<file path="config.mk">
export PLATFORM = asap7
export DESIGN_NAME = pt_fifo_flex
export DESIGN_NICKNAME = d
export VERILOG_FILES = /design/src/rtl/pt_fifo_pkg.sv /design/src/rtl/pt_fifo_out_reg.sv /design/src/rtl/pt_fifo_flex.sv
export SDC_FILE = /design/constraint.sdc
export NUM_CORES = 1
export LEC_CHECK = 0
export ABC_CLOCK_PERIOD_IN_PS = 623
export BUFFER_PORTS_ARGS = -buffer_cell BUFx2_ASAP7_75t_R
export CORE_MARGIN = 2
export CORE_UTILIZATION = 50
export CORNER = TC
export CTS_BUF_LIST = BUFx16f_ASAP7_75t_R
export DETAILED_ROUTE_END_ITERATION = 8
export PLACE_DENSITY = 0.7
export SLEW_MARGIN = 5
export SYNTH_ARGS = -nofsm -noshare
export SYNTH_HDL_FRONTEND = slang
export SYNTH_SLANG_ARGS = --single-unit
</file>
<file path="constraint.sdc">
# times in ps, capacitances in fF
create_clock -name i_clk -period 623 [get_ports i_clk]
set_input_delay 124.6 -clock i_clk [delete_from_list [all_inputs] [get_ports i_clk]]
set_output_delay 124.6 -clock i_clk [all_outputs]
set_load 1 [all_outputs]
</file>
<file path="src/rtl/pt_fifo_pkg.sv">
// Shared types and helpers for the pt_fifo family: count-width sizing and a
// status bundle for downstream aggregation of FIFO telemetry.
package pt_fifo_pkg;

  localparam int unsigned StatusLevelW = 16;

  // Width needed to hold any occupancy value 0..depth inclusive.
  function automatic int unsigned count_w(input int unsigned depth);
    return $clog2(depth + 1);
  endfunction

  typedef struct packed {
    logic [StatusLevelW-1:0] level;
    logic                    full;
    logic                    empty;
    logic                    hwm;
    logic                    lwm;
  } fifo_status_t;

endpackage

</file>
<file path="src/rtl/pt_fifo_out_reg.sv">
// Registered read stage for pt_fifo_flex: holds the head entry in flops and
// refills from the storage array, or from the write port when the array is empty.
module pt_fifo_out_reg
  import pt_fifo_pkg::*;
#(
  parameter type DATA_T = logic [31:0]
) (
  input  logic  clk,
  input  logic  rst_n,
  input  logic  flush,
  input  logic  load,
  input  logic  arr_nonempty,
  input  DATA_T arr_head,
  input  logic  push,
  input  DATA_T wr_data,
  output logic  out_vld,
  output DATA_T out_dat
);

  logic  out_vld_q;
  DATA_T out_dat_q;

  // Array head has priority so ordering stays FIFO; the write port only
  // bypasses into the register when nothing older is queued.
  always_ff @(posedge clk or negedge rst_n) begin
    if (!rst_n) begin
      out_vld_q <= 1'b0;
      out_dat_q <= '0;
    end else if (flush) begin
      out_vld_q <= 1'b0;
    end else if (load) begin
      if (arr_nonempty) begin
        out_vld_q <= 1'b1;
        out_dat_q <= arr_head;
      end else if (push) begin
        out_vld_q <= 1'b1;
        out_dat_q <= wr_data;
      end else begin
        out_vld_q <= 1'b0;
      end
    end
  end

  assign out_vld = out_vld_q;
  assign out_dat = out_dat_q;

endmodule

</file>
<file path="src/rtl/pt_fifo_flex.sv">
// Valid/ready FIFO with optional registered read port, programmable
// watermarks, synchronous flush and peak-occupancy tracking.
module pt_fifo_flex
  import pt_fifo_pkg::*;
#(
  parameter type         DATA_T  = logic [31:0],
  parameter int unsigned DEPTH   = 8,
  parameter bit          REG_OUT = 1'b0,
  localparam int unsigned COUNT_W = count_w(DEPTH)
) (
  input  logic               i_clk,
  input  logic               i_rst_n,
  input  DATA_T              i_wr_data,
  input  logic               i_wr_valid,
  output logic               o_wr_ready,
  output DATA_T              o_rd_data,
  output logic               o_rd_valid,
  input  logic               i_rd_ready,
  input  logic               i_flush,
  input  logic [COUNT_W-1:0] i_hwm,
  input  logic [COUNT_W-1:0] i_lwm,
  input  logic               i_clr_peak,
  output logic [COUNT_W-1:0] o_level,
  output logic               o_full,
  output logic               o_empty,
  output logic               o_hwm,
  output logic               o_lwm,
  output logic [COUNT_W-1:0] o_peak
);

  localparam int unsigned         PTR_W  = (DEPTH > 1) ? $clog2(DEPTH) : 1;
  localparam logic [COUNT_W-1:0] DEPTH_C = COUNT_W'(DEPTH);
  localparam logic [PTR_W-1:0]   LAST_P  = PTR_W'(DEPTH - 1);

  DATA_T              mem_q [DEPTH];
  logic [PTR_W-1:0]   head_q, tail_q;
  logic [COUNT_W-1:0] level_q, level_d;
  logic [COUNT_W-1:0] peak_q, peak_d;
  logic               push, pop;
  logic               arr_push, arr_pop;
  DATA_T              arr_head;

  function automatic logic [PTR_W-1:0] ptr_inc(input logic [PTR_W-1:0] p);
    return (p == LAST_P) ? '0 : p + PTR_W'(1);
  endfunction

  assign o_full     = (level_q == DEPTH_C);
  assign o_empty    = (level_q == '0);
  assign o_wr_ready = !o_full && !i_flush;
  assign push       = i_wr_valid && o_wr_ready;
  assign pop        = o_rd_valid && i_rd_ready;
  assign arr_head   = mem_q[tail_q];

  if (REG_OUT) begin : g_reg_out
    logic [COUNT_W-1:0] arr_cnt;
    logic               arr_nonempty;
    logic               load;
    logic               out_vld;
    DATA_T              out_dat;

    // Occupancy counts the output register, so the array holds the rest.
    assign arr_cnt      = level_q - COUNT_W'(out_vld);
    assign arr_nonempty = (arr_cnt != '0);
    assign load         = !out_vld || pop;
    assign arr_pop      = load && arr_nonempty;
    assign arr_push     = push && !(load && !arr_nonempty);

    pt_fifo_out_reg #(
      .DATA_T(DATA_T)
    ) u_out_reg (
      .clk         (i_clk),
      .rst_n       (i_rst_n),
      .flush       (i_flush),
      .load        (load),
      .arr_nonempty(arr_nonempty),
      .arr_head    (arr_head),
      .push        (push),
      .wr_data     (i_wr_data),
      .out_vld     (out_vld),
      .out_dat     (out_dat)
    );

    assign o_rd_valid = out_vld;
    assign o_rd_data  = out_dat;
  end else begin : g_comb_out
    assign arr_pop    = pop;
    assign arr_push   = push;
    assign o_rd_valid = !o_empty;
    assign o_rd_data  = arr_head;
  end

  always_comb begin
    level_d = i_flush ? '0 : level_q + COUNT_W'(push) - COUNT_W'(pop);
    if (i_clr_peak) begin
      peak_d = level_d;
    end else begin
      peak_d = (level_d > peak_q) ? level_d : peak_q;
    end
  end

  always_ff @(posedge i_clk or negedge i_rst_n) begin
    if (!i_rst_n) begin
      head_q  <= '0;
      tail_q  <= '0;
      level_q <= '0;
      peak_q  <= '0;
    end else begin
      level_q <= level_d;
      peak_q  <= peak_d;
      if (i_flush) begin
        head_q <= '0;
        tail_q <= '0;
      end else begin
        if (arr_push) head_q <= ptr_inc(head_q);
        if (arr_pop)  tail_q <= ptr_inc(tail_q);
      end
    end
  end

  always_ff @(posedge i_clk or negedge i_rst_n) begin
    if (!i_rst_n) begin
      for (int i = 0; i < int'(DEPTH); i++) mem_q[i] <= '0;
    end else if (arr_push) begin
      mem_q[head_q] <= i_wr_data;
    end
  end

  assign o_level = level_q;
  assign o_peak  = peak_q;
  assign o_hwm   = (level_q >= i_hwm);
  assign o_lwm   = (level_q <= i_lwm);

endmodule

</file>
==> results of run 1 <==
metal layers:
layer / routed length [um] / vias to the layer above / track usage
M4: 411 / 79 / 0.0159
M6: 0 / 0 / 0
M7: 0 / - / 0
M3: 2030 / 747 / 0.169
M1: - / 5158 / -
M5: 109 / 0 / 0.0136
M2: 1550 / 7692 / 0.201
cells in the mapped netlist, types with 3 or more instances:
cell                     number
OR2x2_ASAP7_75t_R             3
AOI21x1_ASAP7_75t_R           3
BUFx2_ASAP7_75t_R            80
OA211x2_ASAP7_75t_R          97
MAJx2_ASAP7_75t_R             6
INVx4_ASAP7_75t_R             3
INVx1_ASAP7_75t_R           144
AND3x1_ASAP7_75t_R           13
OR4x1_ASAP7_75t_R             3
XNOR2x2_ASAP7_75t_R           5
BUFx6f_ASAP7_75t_R            6
BUFx3_ASAP7_75t_R            28
DFFASRHQNx1_ASAP7_75t_R     270
OA21x2_ASAP7_75t_R           70
AND2x2_ASAP7_75t_R            9
AO21x1_ASAP7_75t_R          292
OR3x1_ASAP7_75t_R            41
NAND2x1_ASAP7_75t_R         135
NOR2x1_ASAP7_75t_R          260
where the power goes:
part	switching, W	total [W]	internal (W)
registers	0.000118	0.000798	0.000680
logic	0.000353	0.000816	0.000463
clock network	0.000185	0.000381	0.000195
total	0.000656	0.00199	0.00134
through the flow:
| step | cells | utilization | hold slack [ps] |
|---|---|---|---|
| final | 1930 | 0.567 | 50.8 |
| after global routing | 1930 | 0.567 | 57.6 |
| after CTS | 1930 | 0.567 | 59.5 |
| after detailed placement | 1902 | 0.551 | 65.3 |
| after global placement | 1902 | 0.551 | 66.0 |
| after floorplan | 1757 | - | 58.6 |
cells by family (layout without fill, tap and decap cells):
| logic type | Yosys count | in the layout | share of synthesized area |
|---|---|---|---|
| other | 1 | 270 | 0.000211 |
| DFF | 270 | 270 | 0.494 |
| AOI/OAI and AO/OA | 469 | 469 | 0.219 |
| xor gates and xnor gates | 6 | 6 | 0.00464 |
| buffers and inverters | 262 | 287 | 0.0761 |
| adders and majority gates | 7 | 7 | 0.00478 |
| and+or+nand+nor | 473 | 473 | 0.202 |
worst max path at each step:
stage / startpoint / end / slack (ps)
final: tail_q[1] / o_rd_data[24] / 43
after global routing: o_level[1] / o_peak[0] / 64
after CTS: o_level[1] / o_peak[1] / 89
after detailed placement: i_flush / o_peak[0] / 69
after global placement: i_flush / o_peak[0] / 84
after floorplan: i_flush / o_peak[0] / 89
worst reg2reg max path: stages, from the launching register on:
cell and delay (ps):
DFFASRHQNx1_ASAP7_75t_R 101, INVx4_ASAP7_75t_R 19, OR4x1_ASAP7_75t_R 65, AO21x2_ASAP7_75t_R 48
NAND2x1_ASAP7_75t_R 21, AND2x2_ASAP7_75t_R 25, FAx1_ASAP7_75t_R 55, NOR2x1_ASAP7_75t_R 29
OA21x2_ASAP7_75t_R 33, NAND3x1_ASAP7_75t_R 21, AOI21x1_ASAP7_75t_R 14, OA31x2_ASAP7_75t_R 28
OA33x2_ASAP7_75t_R 44, OAI22x1_ASAP7_75t_R 15
cell usage in the layout, fill, tap and decap left out, types with 9 or more instances in the layout:
cell type | netlist | layout
BUFx3_ASAP7_75t_R | 28 | 11
OR3x1_ASAP7_75t_R | 41 | 41
INVx1_ASAP7_75t_R | 144 | 144
AND3x1_ASAP7_75t_R | 13 | 13
OA21x2_ASAP7_75t_R | 70 | 70
BUFx2_ASAP7_75t_R | 80 | 90
BUFx16f_ASAP7_75t_R | 0 | 17
DFFASRHQNx1_ASAP7_75t_R | 270 | 270
TIEHIx1_ASAP7_75t_R | 1 | 270
AND2x2_ASAP7_75t_R | 9 | 9
AO21x1_ASAP7_75t_R | 292 | 292
NOR2x1_ASAP7_75t_R | 260 | 260
NAND2x1_ASAP7_75t_R | 135 | 135
OA211x2_ASAP7_75t_R | 97 | 97
sequential cells by signal (all words and copies together) (netlist names):
| signal | count |
|---|---|
| o_peak | 4 |
| mem_q | 256 |
| tail_q | 3 |
| o_level | 4 |
| head_q | 3 |
area by class of cell:
cell class / instances / area [sq um] / area share
clock buffer: 17 / 5.45 / 0.0237
multi-input combinational: 955 / 89.2 / 0.388
tie: 270 / 11.8 / 0.0514
sequential: 270 / 102 / 0.445
timing repair buffer: 111 / 9.19 / 0.0399
inverter: 148 / 6.65 / 0.0289
clock inverter: 11 / 0.991 / 0.00431
tap: 148 / 4.32 / 0.0188
==> metrics.txt, run 1 <==
# TYPE chip_impl_metric gauge
chip_impl_info{name="outcome",value="finished clean"} 1
chip_impl_info{name="worstPathCellList",value="BUFx10, OA211x2, OR3x1, OA21x2, BUFx2"} 1
chip_impl_info{name="rsz_0062_raised_after_global_routing",value="no"} 1
chip_impl_metric{name="ys_ff_latch",unit=""} 270
chip_impl_metric{name="postPlaceCellArea",unit="sq um"} 223
chip_impl_metric{name="drt_first_pass_iters",unit=""} 4
chip_impl_metric{name="cp.depth",unit=""} 5
chip_impl_metric{name="hpwlAfterDp",unit="um"} 2380
chip_impl_metric{name="syn_avg_cell_area",unit="sq um"} 0.139
chip_impl_metric{name="routedWlPerCell",unit="um"} 2.13
chip_impl_metric{name="final_min_period_over_clock_period",unit=""} 0.931
chip_impl_metric{name="worst_path_largest_cell_delay",unit="ps"} 86
chip_impl_metric{name="yosysTopAreaCellShare",unit=""} 0.494
chip_impl_metric{name="die_width",unit="um"} 24.4
chip_impl_metric{name="effective_utilization_at_floorplan",unit=""} 0.511
chip_impl_metric{name="place.gp.congestion",unit=""} 0.544
chip_impl_metric{name="maxCapViolations",unit=""} 0
chip_impl_metric{name="placeableCoreArea",unit="sq um"} 406
chip_impl_metric{name="drtIter0Drc",unit=""} 388
chip_impl_metric{name="finalHoldViolCount",unit=""} 0
chip_impl_info{name="reg2reg_to",value="o_peak[1]"} 1
chip_impl_metric{name="power_leakage",unit="nW"} 166
chip_impl_info{name="end_kind",value="output pin"} 1
chip_impl_metric{name="totalWireLength",unit="um"} 4100
chip_impl_info{name="critical_path_class",value="reg2out"} 1
chip_impl_metric{name="path_max_fanout",unit=""} 136
chip_impl_metric{name="finalSetupViolations",unit=""} 0
chip_impl_metric{name="drt_drc_violations_left",unit=""} 0
chip_impl_metric{name="die_h",unit="um"} 24.4
chip_impl_metric{name="timing.critical_path.required",unit="ps"} 498
chip_impl_metric{name="clk_transition_reported_paths",unit="ps"} 18
chip_impl_metric{name="sequential_cell_area_fraction_in_the_yosys_report",unit=""} 0.494
chip_impl_metric{name="grt_max_degree",unit=""} 137
chip_impl_metric{name="cts-hold-fix-buffers",unit=""} 0
chip_impl_info{name="crit-reg2reg-launch",value="o_level[1]"} 1
chip_impl_info{name="synth.area.top_cells",value="DFFASRHQNx1_ASAP7_75t_R, AO21x1_ASAP7_75t_R, NOR2x1_ASAP7_75t_R"} 1
chip_impl_metric{name="tritoncts.num_buffers",unit=""} 17
chip_impl_metric{name="placementRows",unit=""} 74
chip_impl_metric{name="aggregate_global_route_resource_usage",unit=""} 0.0820
chip_impl_metric{name="post-route-worst-setup-slack",unit="ps"} 42.9
chip_impl_metric{name="num-nets-final",unit=""} 1820
chip_impl_info{name="timing.critical_path.slowest_stage_cell",value="OA211x2_ASAP7_75t_R"} 1
chip_impl_metric{name="nFillCells",unit=""} 2145
chip_impl_metric{name="number_of_post_cts_setup_repair_buffers",unit=""} 0
chip_impl_metric{name="globalRouteOverflowTotal",unit=""} 0
chip_impl_metric{name="area_growth_syn_to_layout",unit="%"} 10.9
chip_impl_metric{name="synth.cell_area",unit="sq um"} 207
chip_impl_info{name="cts_tree",value="built"} 1
chip_impl_metric{name="yosys_warnings",unit=""} 1
chip_impl_metric{name="die_area",unit="sq um"} 594
chip_impl_metric{name="maxSlewViolCount",unit=""} 0
chip_impl_metric{name="p_total",unit="W"} 0.00199
chip_impl_info{name="cp_top_family",value="compound AO/OA/AOI/OAI gates"} 1
chip_impl_info{name="synth_flop_cell",value="DFFASRHQNx1_ASAP7_75t_R"} 1
chip_impl_metric{name="worst_pin_slew",unit="ps"} 319
chip_impl_metric{name="numPortBuffers",unit=""} 91
chip_impl_metric{name="period_needed",unit="ps"} 580
chip_impl_metric{name="numClockSinks",unit=""} 270
chip_impl_metric{name="rrSetupSlack",unit="ps"} 84
chip_impl_metric{name="post_route_cells_drive_above_1_share",unit=""} 0.190
chip_impl_metric{name="insertion_delay",unit="ps"} 71
chip_impl_metric{name="power_density",unit="nW/um^2"} 8680
chip_impl_info{name="worstHoldPathType",value="in2async"} 1
chip_impl_metric{name="vdd_ir_drop_max",unit="V"} 0.00304
chip_impl_metric{name="r2r_cells",unit=""} 13
chip_impl_metric{name="antenna_diode_instance_count",unit=""} 0
chip_impl_metric{name="synth.distinct_cells",unit=""} 33
chip_impl_metric{name="fmax",unit="MHz"} 1720
chip_impl_metric{name="worstPathBufferInverterCount",unit=""} 2
chip_impl_metric{name="avgViaCountPerCell",unit=""} 7.09
chip_impl_metric{name="grt_pass1_wl",unit="um"} 6510
chip_impl_metric{name="first_global_vias",unit=""} 12300
chip_impl_metric{name="critical_path_arrival",unit="ps"} 456
chip_impl_metric{name="setup_tns",unit="ps"} 0
chip_impl_metric{name="finalClockSkew",unit="ps"} 7.48
chip_impl_metric{name="route.antenna.remaining_nets",unit=""} 0
chip_impl_info{name="critical_path_start_type",value="flip-flop"} 1
chip_impl_metric{name="synthArstFlopShare",unit=""} 1.00
chip_impl_metric{name="htree_num_levels",unit=""} 1
chip_impl_metric{name="routed-via-count",unit=""} 13700
chip_impl_metric{name="synthCells",unit=""} 1488
chip_impl_info{name="clock-root-buffer",value="BUFx16f_ASAP7_75t_R"} 1
chip_impl_info{name="yosys.area.top_type",value="DFFASRHQNx1_ASAP7_75t_R"} 1
chip_impl_metric{name="postCtsResizedCells",unit=""} 0
chip_impl_metric{name="cts.path.max_buffers",unit=""} 3
chip_impl_metric{name="num_io_pins",unit=""} 92
chip_impl_metric{name="slew_headroom",unit=""} 0.00352
chip_impl_metric{name="placement.setup.worst_slack",unit="ps"} 68.8
chip_impl_metric{name="finalInstanceArea",unit="sq um"} 230
(Power assumes the default switching activity.)
==> run 2, diff against run 1 <==
--- a/config.mk
+++ b/config.mk
@@ -12,8 +12,8 @@
 export CORNER = TC
 export CTS_BUF_LIST = BUFx16f_ASAP7_75t_R
 export DETAILED_ROUTE_END_ITERATION = 8
-export PLACE_DENSITY = 0.7
-export SLEW_MARGIN = 5
+export PLACE_DENSITY_LB_ADDON = 0.3
+export SLEW_MARGIN = 10
 export SYNTH_ARGS = -nofsm -noshare
 export SYNTH_HDL_FRONTEND = slang
 export SYNTH_SLANG_ARGS = --single-unit
==> run 2 against run 1 <==
Compared with the run above:
- the run now ends with slew limit unresolved
- sequential cell count stayed put
- clock power fell by 4%
- maximum frequency rose by 0.72%
- cell area decreased by 0.14%
- utilization shrank 0.079 points
- sequential share of layout area increased by 0.062 points
- first-iteration DRC count increased by 13%
- register-to-register slack worse by 6 ps
- critical endpoint is now o_rd_data[16]
==> metrics.txt, run 2 (same netlist as run 1, synthesis figures left out) <==
# TYPE chip_impl_metric gauge
chip_impl_info{name="end_kind",value="output pin"} 1
chip_impl_metric{name="num-nets-final",unit=""} 1823
chip_impl_metric{name="maxCapViolations",unit=""} 0
chip_impl_metric{name="number_of_post_cts_setup_repair_buffers",unit=""} 0
chip_impl_metric{name="critical_path_arrival",unit="ps"} 451
chip_impl_metric{name="nFillCells",unit=""} 2226
chip_impl_metric{name="placementRows",unit=""} 74
chip_impl_metric{name="sequential_power_share",unit=""} 0.403
chip_impl_metric{name="num_io_pins",unit=""} 92
chip_impl_metric{name="clkPwrFrac",unit=""} 0.185
chip_impl_metric{name="power_leakage",unit="nW"} 166
chip_impl_metric{name="period_needed",unit="ps"} 576
chip_impl_metric{name="worst_pin_slew",unit="ps"} 339
chip_impl_metric{name="first_global_vias",unit=""} 12600
chip_impl_info{name="layout_commonest_cell",value="AO21x1_ASAP7_75t_R"} 1
chip_impl_info{name="top_register",value="mem_q"} 1
chip_impl_metric{name="tritoncts.num_buffers",unit=""} 16
chip_impl_metric{name="die_width",unit="um"} 24.4
chip_impl_info{name="rsz_0062_raised_after_global_routing",value="no"} 1
chip_impl_metric{name="swShare",unit=""} 0.326
chip_impl_info{name="worstPathCellList",value="BUFx10, OA211x2, OR3x1, OA21x2, BUFx2"} 1
chip_impl_metric{name="worst_path_largest_cell_delay",unit="ps"} 88
chip_impl_metric{name="clk_transition_reported_paths",unit="ps"} 15
chip_impl_metric{name="area_occupied_by_multi_input_gates",unit="sq um"} 89.2
chip_impl_metric{name="cts-hold-fix-buffers",unit=""} 0
chip_impl_metric{name="vdd_ir_drop_max",unit="V"} 0.00386
chip_impl_metric{name="finalSetupViolations",unit=""} 0
chip_impl_metric{name="postCtsResizedCells",unit=""} 0
chip_impl_metric{name="placeableCoreArea",unit="sq um"} 406
chip_impl_metric{name="avgViaCountPerCell",unit=""} 7.07
chip_impl_info{name="worstHoldPathType",value="in2async"} 1
chip_impl_metric{name="net_switching_power_figure",unit="W"} 0.000647
chip_impl_metric{name="finalClockSkew",unit="ps"} 7.08
chip_impl_metric{name="power.internal",unit="W"} 0.00134
chip_impl_metric{name="grt_pass1_wl",unit="um"} 6400
chip_impl_info{name="cts_tree",value="built"} 1
chip_impl_metric{name="totalWireLength",unit="um"} 4040
chip_impl_metric{name="hpwlAfterDp",unit="um"} 2430
chip_impl_info{name="outcome",value="finished, violations left"} 1
chip_impl_metric{name="finalHoldViolCount",unit=""} 0
chip_impl_metric{name="place.gp.congestion",unit=""} 0.544
chip_impl_metric{name="cts.path.max_buffers",unit=""} 3
chip_impl_metric{name="worstPathBufferInverterCount",unit=""} 2
chip_impl_metric{name="p_comb_frac",unit=""} 0.412
chip_impl_metric{name="p_total",unit="W"} 0.00198
chip_impl_metric{name="timing.critical_path.required",unit="ps"} 498
chip_impl_metric{name="numPortBuffers",unit=""} 91
chip_impl_metric{name="timing.hold.ws",unit="ps"} 57.3
chip_impl_metric{name="drt_first_pass_iters",unit=""} 4
chip_impl_metric{name="final_min_period_over_clock_period",unit=""} 0.924
chip_impl_info{name="violations_in_the_final_reports",value="slew limit"} 1
chip_impl_metric{name="globalRouteOverflowTotal",unit=""} 0
chip_impl_metric{name="area_growth_syn_to_layout",unit="%"} 10.7
chip_impl_metric{name="path_max_fanout",unit=""} 136
chip_impl_metric{name="insertion_delay",unit="ps"} 70
chip_impl_metric{name="drt_drc_violations_left",unit=""} 0
chip_impl_metric{name="antenna_diode_instance_count",unit=""} 0
chip_impl_metric{name="drtIter0Drc",unit=""} 438
chip_impl_metric{name="power_density",unit="nW/um^2"} 8630
chip_impl_metric{name="dpl.cell_count",unit=""} 1906
chip_impl_metric{name="aggregate_global_route_resource_usage",unit=""} 0.0804
chip_impl_metric{name="grt_max_degree",unit=""} 137
chip_impl_info{name="critical_path_start_type",value="flip-flop"} 1
chip_impl_info{name="top_library_cells_by_usage_in_the_layout_fill_and_taps_aside",value="AO21x1_ASAP7_75t_R, DFFASRHQNx1_ASAP7_75t_R, TIEHIx1_ASAP7_75t_R, NOR2x1_ASAP7_75t_R, INVx1_ASAP7_75t_R"} 1
chip_impl_info{name="cp_top_family",value="compound AO/OA/AOI/OAI gates"} 1
chip_impl_metric{name="die_area",unit="sq um"} 594
chip_impl_metric{name="numClockSinks",unit=""} 270
chip_impl_metric{name="largest_register_ffs",unit=""} 256
chip_impl_info{name="timing.critical_path.slowest_stage_cell",value="OA211x2_ASAP7_75t_R"} 1
chip_impl_metric{name="fmax",unit="MHz"} 1740
chip_impl_metric{name="route.antenna.remaining_nets",unit=""} 0
chip_impl_metric{name="sequential_cell_area",unit="sq um"} 102
chip_impl_metric{name="die_h",unit="um"} 24.4
chip_impl_metric{name="maxSlewViolCount",unit=""} 37
chip_impl_metric{name="routed-via-count",unit=""} 13700
chip_impl_metric{name="setup_tns",unit="ps"} 0
chip_impl_info{name="critical_path_class",value="reg2out"} 1
chip_impl_metric{name="effective_utilization_at_floorplan",unit=""} 0.511
chip_impl_metric{name="htree_num_levels",unit=""} 1
chip_impl_info{name="clock-root-buffer",value="BUFx16f_ASAP7_75t_R"} 1
chip_impl_metric{name="final-instance-count-excl-fill",unit=""} 1933
chip_impl_metric{name="post_route_cells_drive_above_1_share",unit=""} 0.190
chip_impl_metric{name="routedWlPerCell",unit="um"} 2.09
chip_impl_metric{name="slew_headroom",unit=""} -0.0601
[run 2: worst paths after layout]
| path | from | to | slack, ps | cells after the start |
|---|---|---|---|---|
| min in group i_clk | o_peak[0] | o_peak[0] | 67 | 1 |
| setup reg to reg | o_level[1] | o_peak[1] | 79 | 13 |
| setup / recovery | tail_q[1] | o_rd_data[16] | 47 | 5 |
| hold reg to reg | o_peak[0] | o_peak[0] | 67 | 1 |
| max in group asynchronous | i_rst_n | mem_q[152] | 379 | 2 |
| hold / removal | i_rst_n | mem_q[42] | 57 | 1 |
[run 2: cell type report]
cell class                 count  area share
sequential                   270       0.446
multi-input combinational    955       0.388
tie                          270      0.0514
timing repair buffer         115      0.0405
inverter                     148      0.0290
clock buffer                  17      0.0237
tap                          148      0.0188
clock inverter                10     0.00241
[run 2: power by group through the flow]
stage	Sequential [W]	Clock, W	Combinational [W]
finish	0.000798	0.000367	0.000817
global route	0.000807	0.000386	0.000864
CTS	0.000799	0.000372	0.000821
detailed placement	0.000809	0	0.000817
global placement	0.000807	0	0.000808
floorplan	0.000789	0	0.000702
[run 2: routing by layer]
layer / vias to the layer above / track usage / routed length [um]
M2: 7743 / 0.197 / 1540
M4: 75 / 0.0185 / 414
M6: 0 / 0 / 0
M7: - / 0 / 0
M1: 5164 / - / -
M3: 678 / 0.164 / 1980
M5: 2 / 0.0134 / 104
[run 2: metrics by stage]
stage / util / setup WS (ps) / instance area, sq um
2_1_floorplan: - / 89.3 / 219
3_3_place_gp: 0.551 / 81.9 / 224
3_5_place_dp: 0.551 / 68.8 / 224
4_1_cts: 0.566 / 86.5 / 230
5_1_grt: 0.566 / 62.3 / 230
6_report: 0.566 / 47.0 / 230
==> run 3, diff against run 2 <==
--- a/config.mk
+++ b/config.mk
@@ -7,12 +7,14 @@
 export LEC_CHECK = 0
 export ABC_CLOCK_PERIOD_IN_PS = 623
 export BUFFER_PORTS_ARGS = -buffer_cell BUFx2_ASAP7_75t_R
-export CORE_MARGIN = 2
+export CAP_MARGIN = 5
+export CORE_MARGIN = 2.5
 export CORE_UTILIZATION = 50
 export CORNER = TC
 export CTS_BUF_LIST = BUFx16f_ASAP7_75t_R
 export DETAILED_ROUTE_END_ITERATION = 8
 export PLACE_DENSITY_LB_ADDON = 0.3
+export RECOVER_POWER = 25
 export SLEW_MARGIN = 10
 export SYNTH_ARGS = -nofsm -noshare
 export SYNTH_HDL_FRONTEND = slang
==> run 3 against run 2 <==
Compared with the run above:
- the run ends with capacitance limit, slew limit unresolved
- sequential power about the same
- register-to-register slack improved by 5 ps
- wire length increased by 0.72%
- first-iteration DRC count decreased by 11%
- critical path depth unchanged
- clock power about the same
- worst hold slack improved by 7.7 ps
- via count increased by 0.45%
- count of clock-buffer cells in the layout unchanged
- critical path type unchanged
==> metrics.txt, run 3 (same netlist as run 1, synthesis figures left out) <==
# TYPE chip_impl_metric gauge
chip_impl_info{name="outcome",value="finished, violations left"} 1
chip_impl_info{name="violations_in_the_final_reports",value="capacitance limit, slew limit"} 1
chip_impl_metric{name="finalClockSkew",unit="ps"} 7.25
chip_impl_metric{name="num_io_pins",unit=""} 92
chip_impl_metric{name="avgViaCountPerCell",unit=""} 7.10
chip_impl_info{name="top_library_cells_by_usage_in_the_layout_fill_and_taps_aside",value="AO21x1_ASAP7_75t_R, DFFASRHQNx1_ASAP7_75t_R, TIEHIx1_ASAP7_75t_R, NOR2x1_ASAP7_75t_R, INVx1_ASAP7_75t_R"} 1
chip_impl_info{name="layout_commonest_cell",value="AO21x1_ASAP7_75t_R"} 1
chip_impl_metric{name="maxSlewViolCount",unit=""} 115
chip_impl_metric{name="antenna_diode_instance_count",unit=""} 0
chip_impl_metric{name="area_growth_syn_to_layout",unit="%"} 10.6
chip_impl_info{name="critical_path_start_type",value="flip-flop"} 1
chip_impl_metric{name="place.gp.congestion",unit=""} 0.536
chip_impl_info{name="clock-root-buffer",value="BUFx16f_ASAP7_75t_R"} 1
chip_impl_metric{name="post_route_cells_drive_above_1_share",unit=""} 0.188
chip_impl_metric{name="cts-hold-fix-buffers",unit=""} 0
chip_impl_metric{name="final_min_period_over_clock_period",unit=""} 0.879
chip_impl_metric{name="clk_transition_reported_paths",unit="ps"} 16
chip_impl_info{name="top_register",value="mem_q"} 1
chip_impl_metric{name="grt_max_degree",unit=""} 139
chip_impl_metric{name="routedWlPerCell",unit="um"} 2.11
chip_impl_metric{name="globalRouteOverflowTotal",unit=""} 0
chip_impl_metric{name="placementRows",unit=""} 74
chip_impl_metric{name="placeableCoreArea",unit="sq um"} 406
chip_impl_metric{name="largest_register_ffs",unit=""} 256
chip_impl_metric{name="effective_utilization_at_floorplan",unit=""} 0.511
chip_impl_metric{name="drtIter0Drc",unit=""} 388
chip_impl_metric{name="totalWireLength",unit="um"} 4070
chip_impl_metric{name="path_max_fanout",unit=""} 120
chip_impl_metric{name="worst_pin_slew",unit="ps"} 570
chip_impl_metric{name="slew_headroom",unit=""} -0.782
chip_impl_metric{name="finalSetupViolations",unit=""} 0
chip_impl_metric{name="routed-via-count",unit=""} 13700
chip_impl_metric{name="period_needed",unit="ps"} 547
chip_impl_metric{name="finalHoldViolCount",unit=""} 0
chip_impl_metric{name="power_density",unit="nW/um^2"} 8650
chip_impl_metric{name="final_util",unit=""} 0.565
chip_impl_metric{name="cts.path.max_buffers",unit=""} 3
chip_impl_metric{name="number_of_post_cts_setup_repair_buffers",unit=""} 0
chip_impl_metric{name="numClockSinks",unit=""} 270
chip_impl_metric{name="tritoncts.num_buffers",unit=""} 16
chip_impl_info{name="timing.critical_path.slowest_stage_cell",value="OA211x2_ASAP7_75t_R"} 1
chip_impl_info{name="crit-reg2reg-launch",value="o_level[1]"} 1
chip_impl_metric{name="maxCapViolations",unit=""} 1
chip_impl_metric{name="vdd_ir_drop_max",unit="V"} 0.00287
chip_impl_metric{name="timing.hold.worst_path_depth",unit=""} 1
chip_impl_metric{name="postCtsResizedCells",unit=""} 0
chip_impl_info{name="critical_path_class",value="reg2out"} 1
chip_impl_info{name="setup.worst_path.start",value="tail_q[1]"} 1
chip_impl_info{name="cts_tree",value="built"} 1
chip_impl_metric{name="aggregate_global_route_resource_usage",unit=""} 0.0748
chip_impl_metric{name="first_global_vias",unit=""} 12400
chip_impl_metric{name="drt_first_pass_iters",unit=""} 4
chip_impl_metric{name="setup_tns",unit="ps"} 0
chip_impl_metric{name="die_h",unit="um"} 25.4
chip_impl_metric{name="timing.critical_path.required",unit="ps"} 498
chip_impl_metric{name="power_leakage",unit="nW"} 165
chip_impl_metric{name="drt_drc_violations_left",unit=""} 0
chip_impl_metric{name="fmax",unit="MHz"} 1830
chip_impl_metric{name="r2r_cells",unit=""} 13
chip_impl_info{name="end_kind",value="output pin"} 1
chip_impl_metric{name="route.antenna.remaining_nets",unit=""} 0
chip_impl_info{name="rsz_0062_raised_after_global_routing",value="no"} 1
chip_impl_info{name="worstHoldPathType",value="reg2reg"} 1
chip_impl_metric{name="die_area",unit="sq um"} 643
chip_impl_metric{name="htree_num_levels",unit=""} 1
chip_impl_metric{name="worst_path_largest_cell_delay",unit="ps"} 82
chip_impl_metric{name="numPortBuffers",unit=""} 91
chip_impl_metric{name="insertion_delay",unit="ps"} 71
chip_impl_info{name="timing.hold.worst.start",value="o_peak[0]"} 1
chip_impl_metric{name="die_width",unit="um"} 25.4
chip_impl_metric{name="grt_pass1_wl",unit="um"} 6480
chip_impl_info{name="worstPathCellList",value="BUFx6f, OA211x2, OR3x1, OA21x2, BUFx2"} 1
chip_impl_metric{name="hpwlAfterDp",unit="um"} 2430
chip_impl_metric{name="critical_path_arrival",unit="ps"} 423
chip_impl_metric{name="num-nets-final",unit=""} 1822
[run 3: final timing paths]
check	end	slack (ps)
max in group asynchronous	mem_q[147]	155
min	o_peak[0]	65
min in group asynchronous	mem_q[106]	152
max	o_rd_data[16]	76
max reg2reg	o_peak[1]	84
min reg2reg	o_peak[0]	65
[run 3: metal layers]
| metal | wire length, um | track usage | up-vias |
|---|---|---|---|
| M6 | 0 | 0 | 0 |
| M4 | 460 | 0.0190 | 86 |
| M2 | 1540 | 0.180 | 7702 |
| M7 | 0 | 0 | - |
| M1 | - | - | 5162 |
| M5 | 111 | 0.0139 | 0 |
| M3 | 1960 | 0.151 | 774 |
[run 3: per-stage QoR]
stage               worst slack, ps  total power [W]  cells  area, sq um  hold slack, ps
floorplan                      89.3          0.00149   1757          219            58.6
global placement               83.9          0.00162   1905          224            66.3
detailed placement             73.7          0.00163   1905          224            64.5
CTS                            89.3          0.00199   1932          229            65.1
global route                   71.2          0.00206   1932          229            68.4
finish                         75.6          0.00198   1932          229            65.0
[run 3: worst max-delay path: cells and delay by family, from the launching register on]
family                 cells  cell delay (ps)
DFF                        1               69
and+or+nand+nor            1               33
AOI/OAI and AO/OA          2              101
buffers and inverters      2               66
[run 3: power by group]
| part | total (W) | switching [W] | internal [W] |
|---|---|---|---|
| clock network | 0.000366 | 0.000175 | 0.000192 |
| registers | 0.000799 | 0.000118 | 0.000682 |
| logic | 0.000817 | 0.000355 | 0.000462 |
| total | 0.00198 | 0.000647 | 0.00134 |
[run 3: cell type report]
cell class              count  area [sq um]
clock inverters            10         0.510
fillers                  2153           176
multi-input cells         955          89.2
well taps                 148          4.32
clock buffers              17          5.45
flip-flops and latches    270           102
tie cells                 270          11.8
repair buffers            114          9.04
inverters                 148          6.65
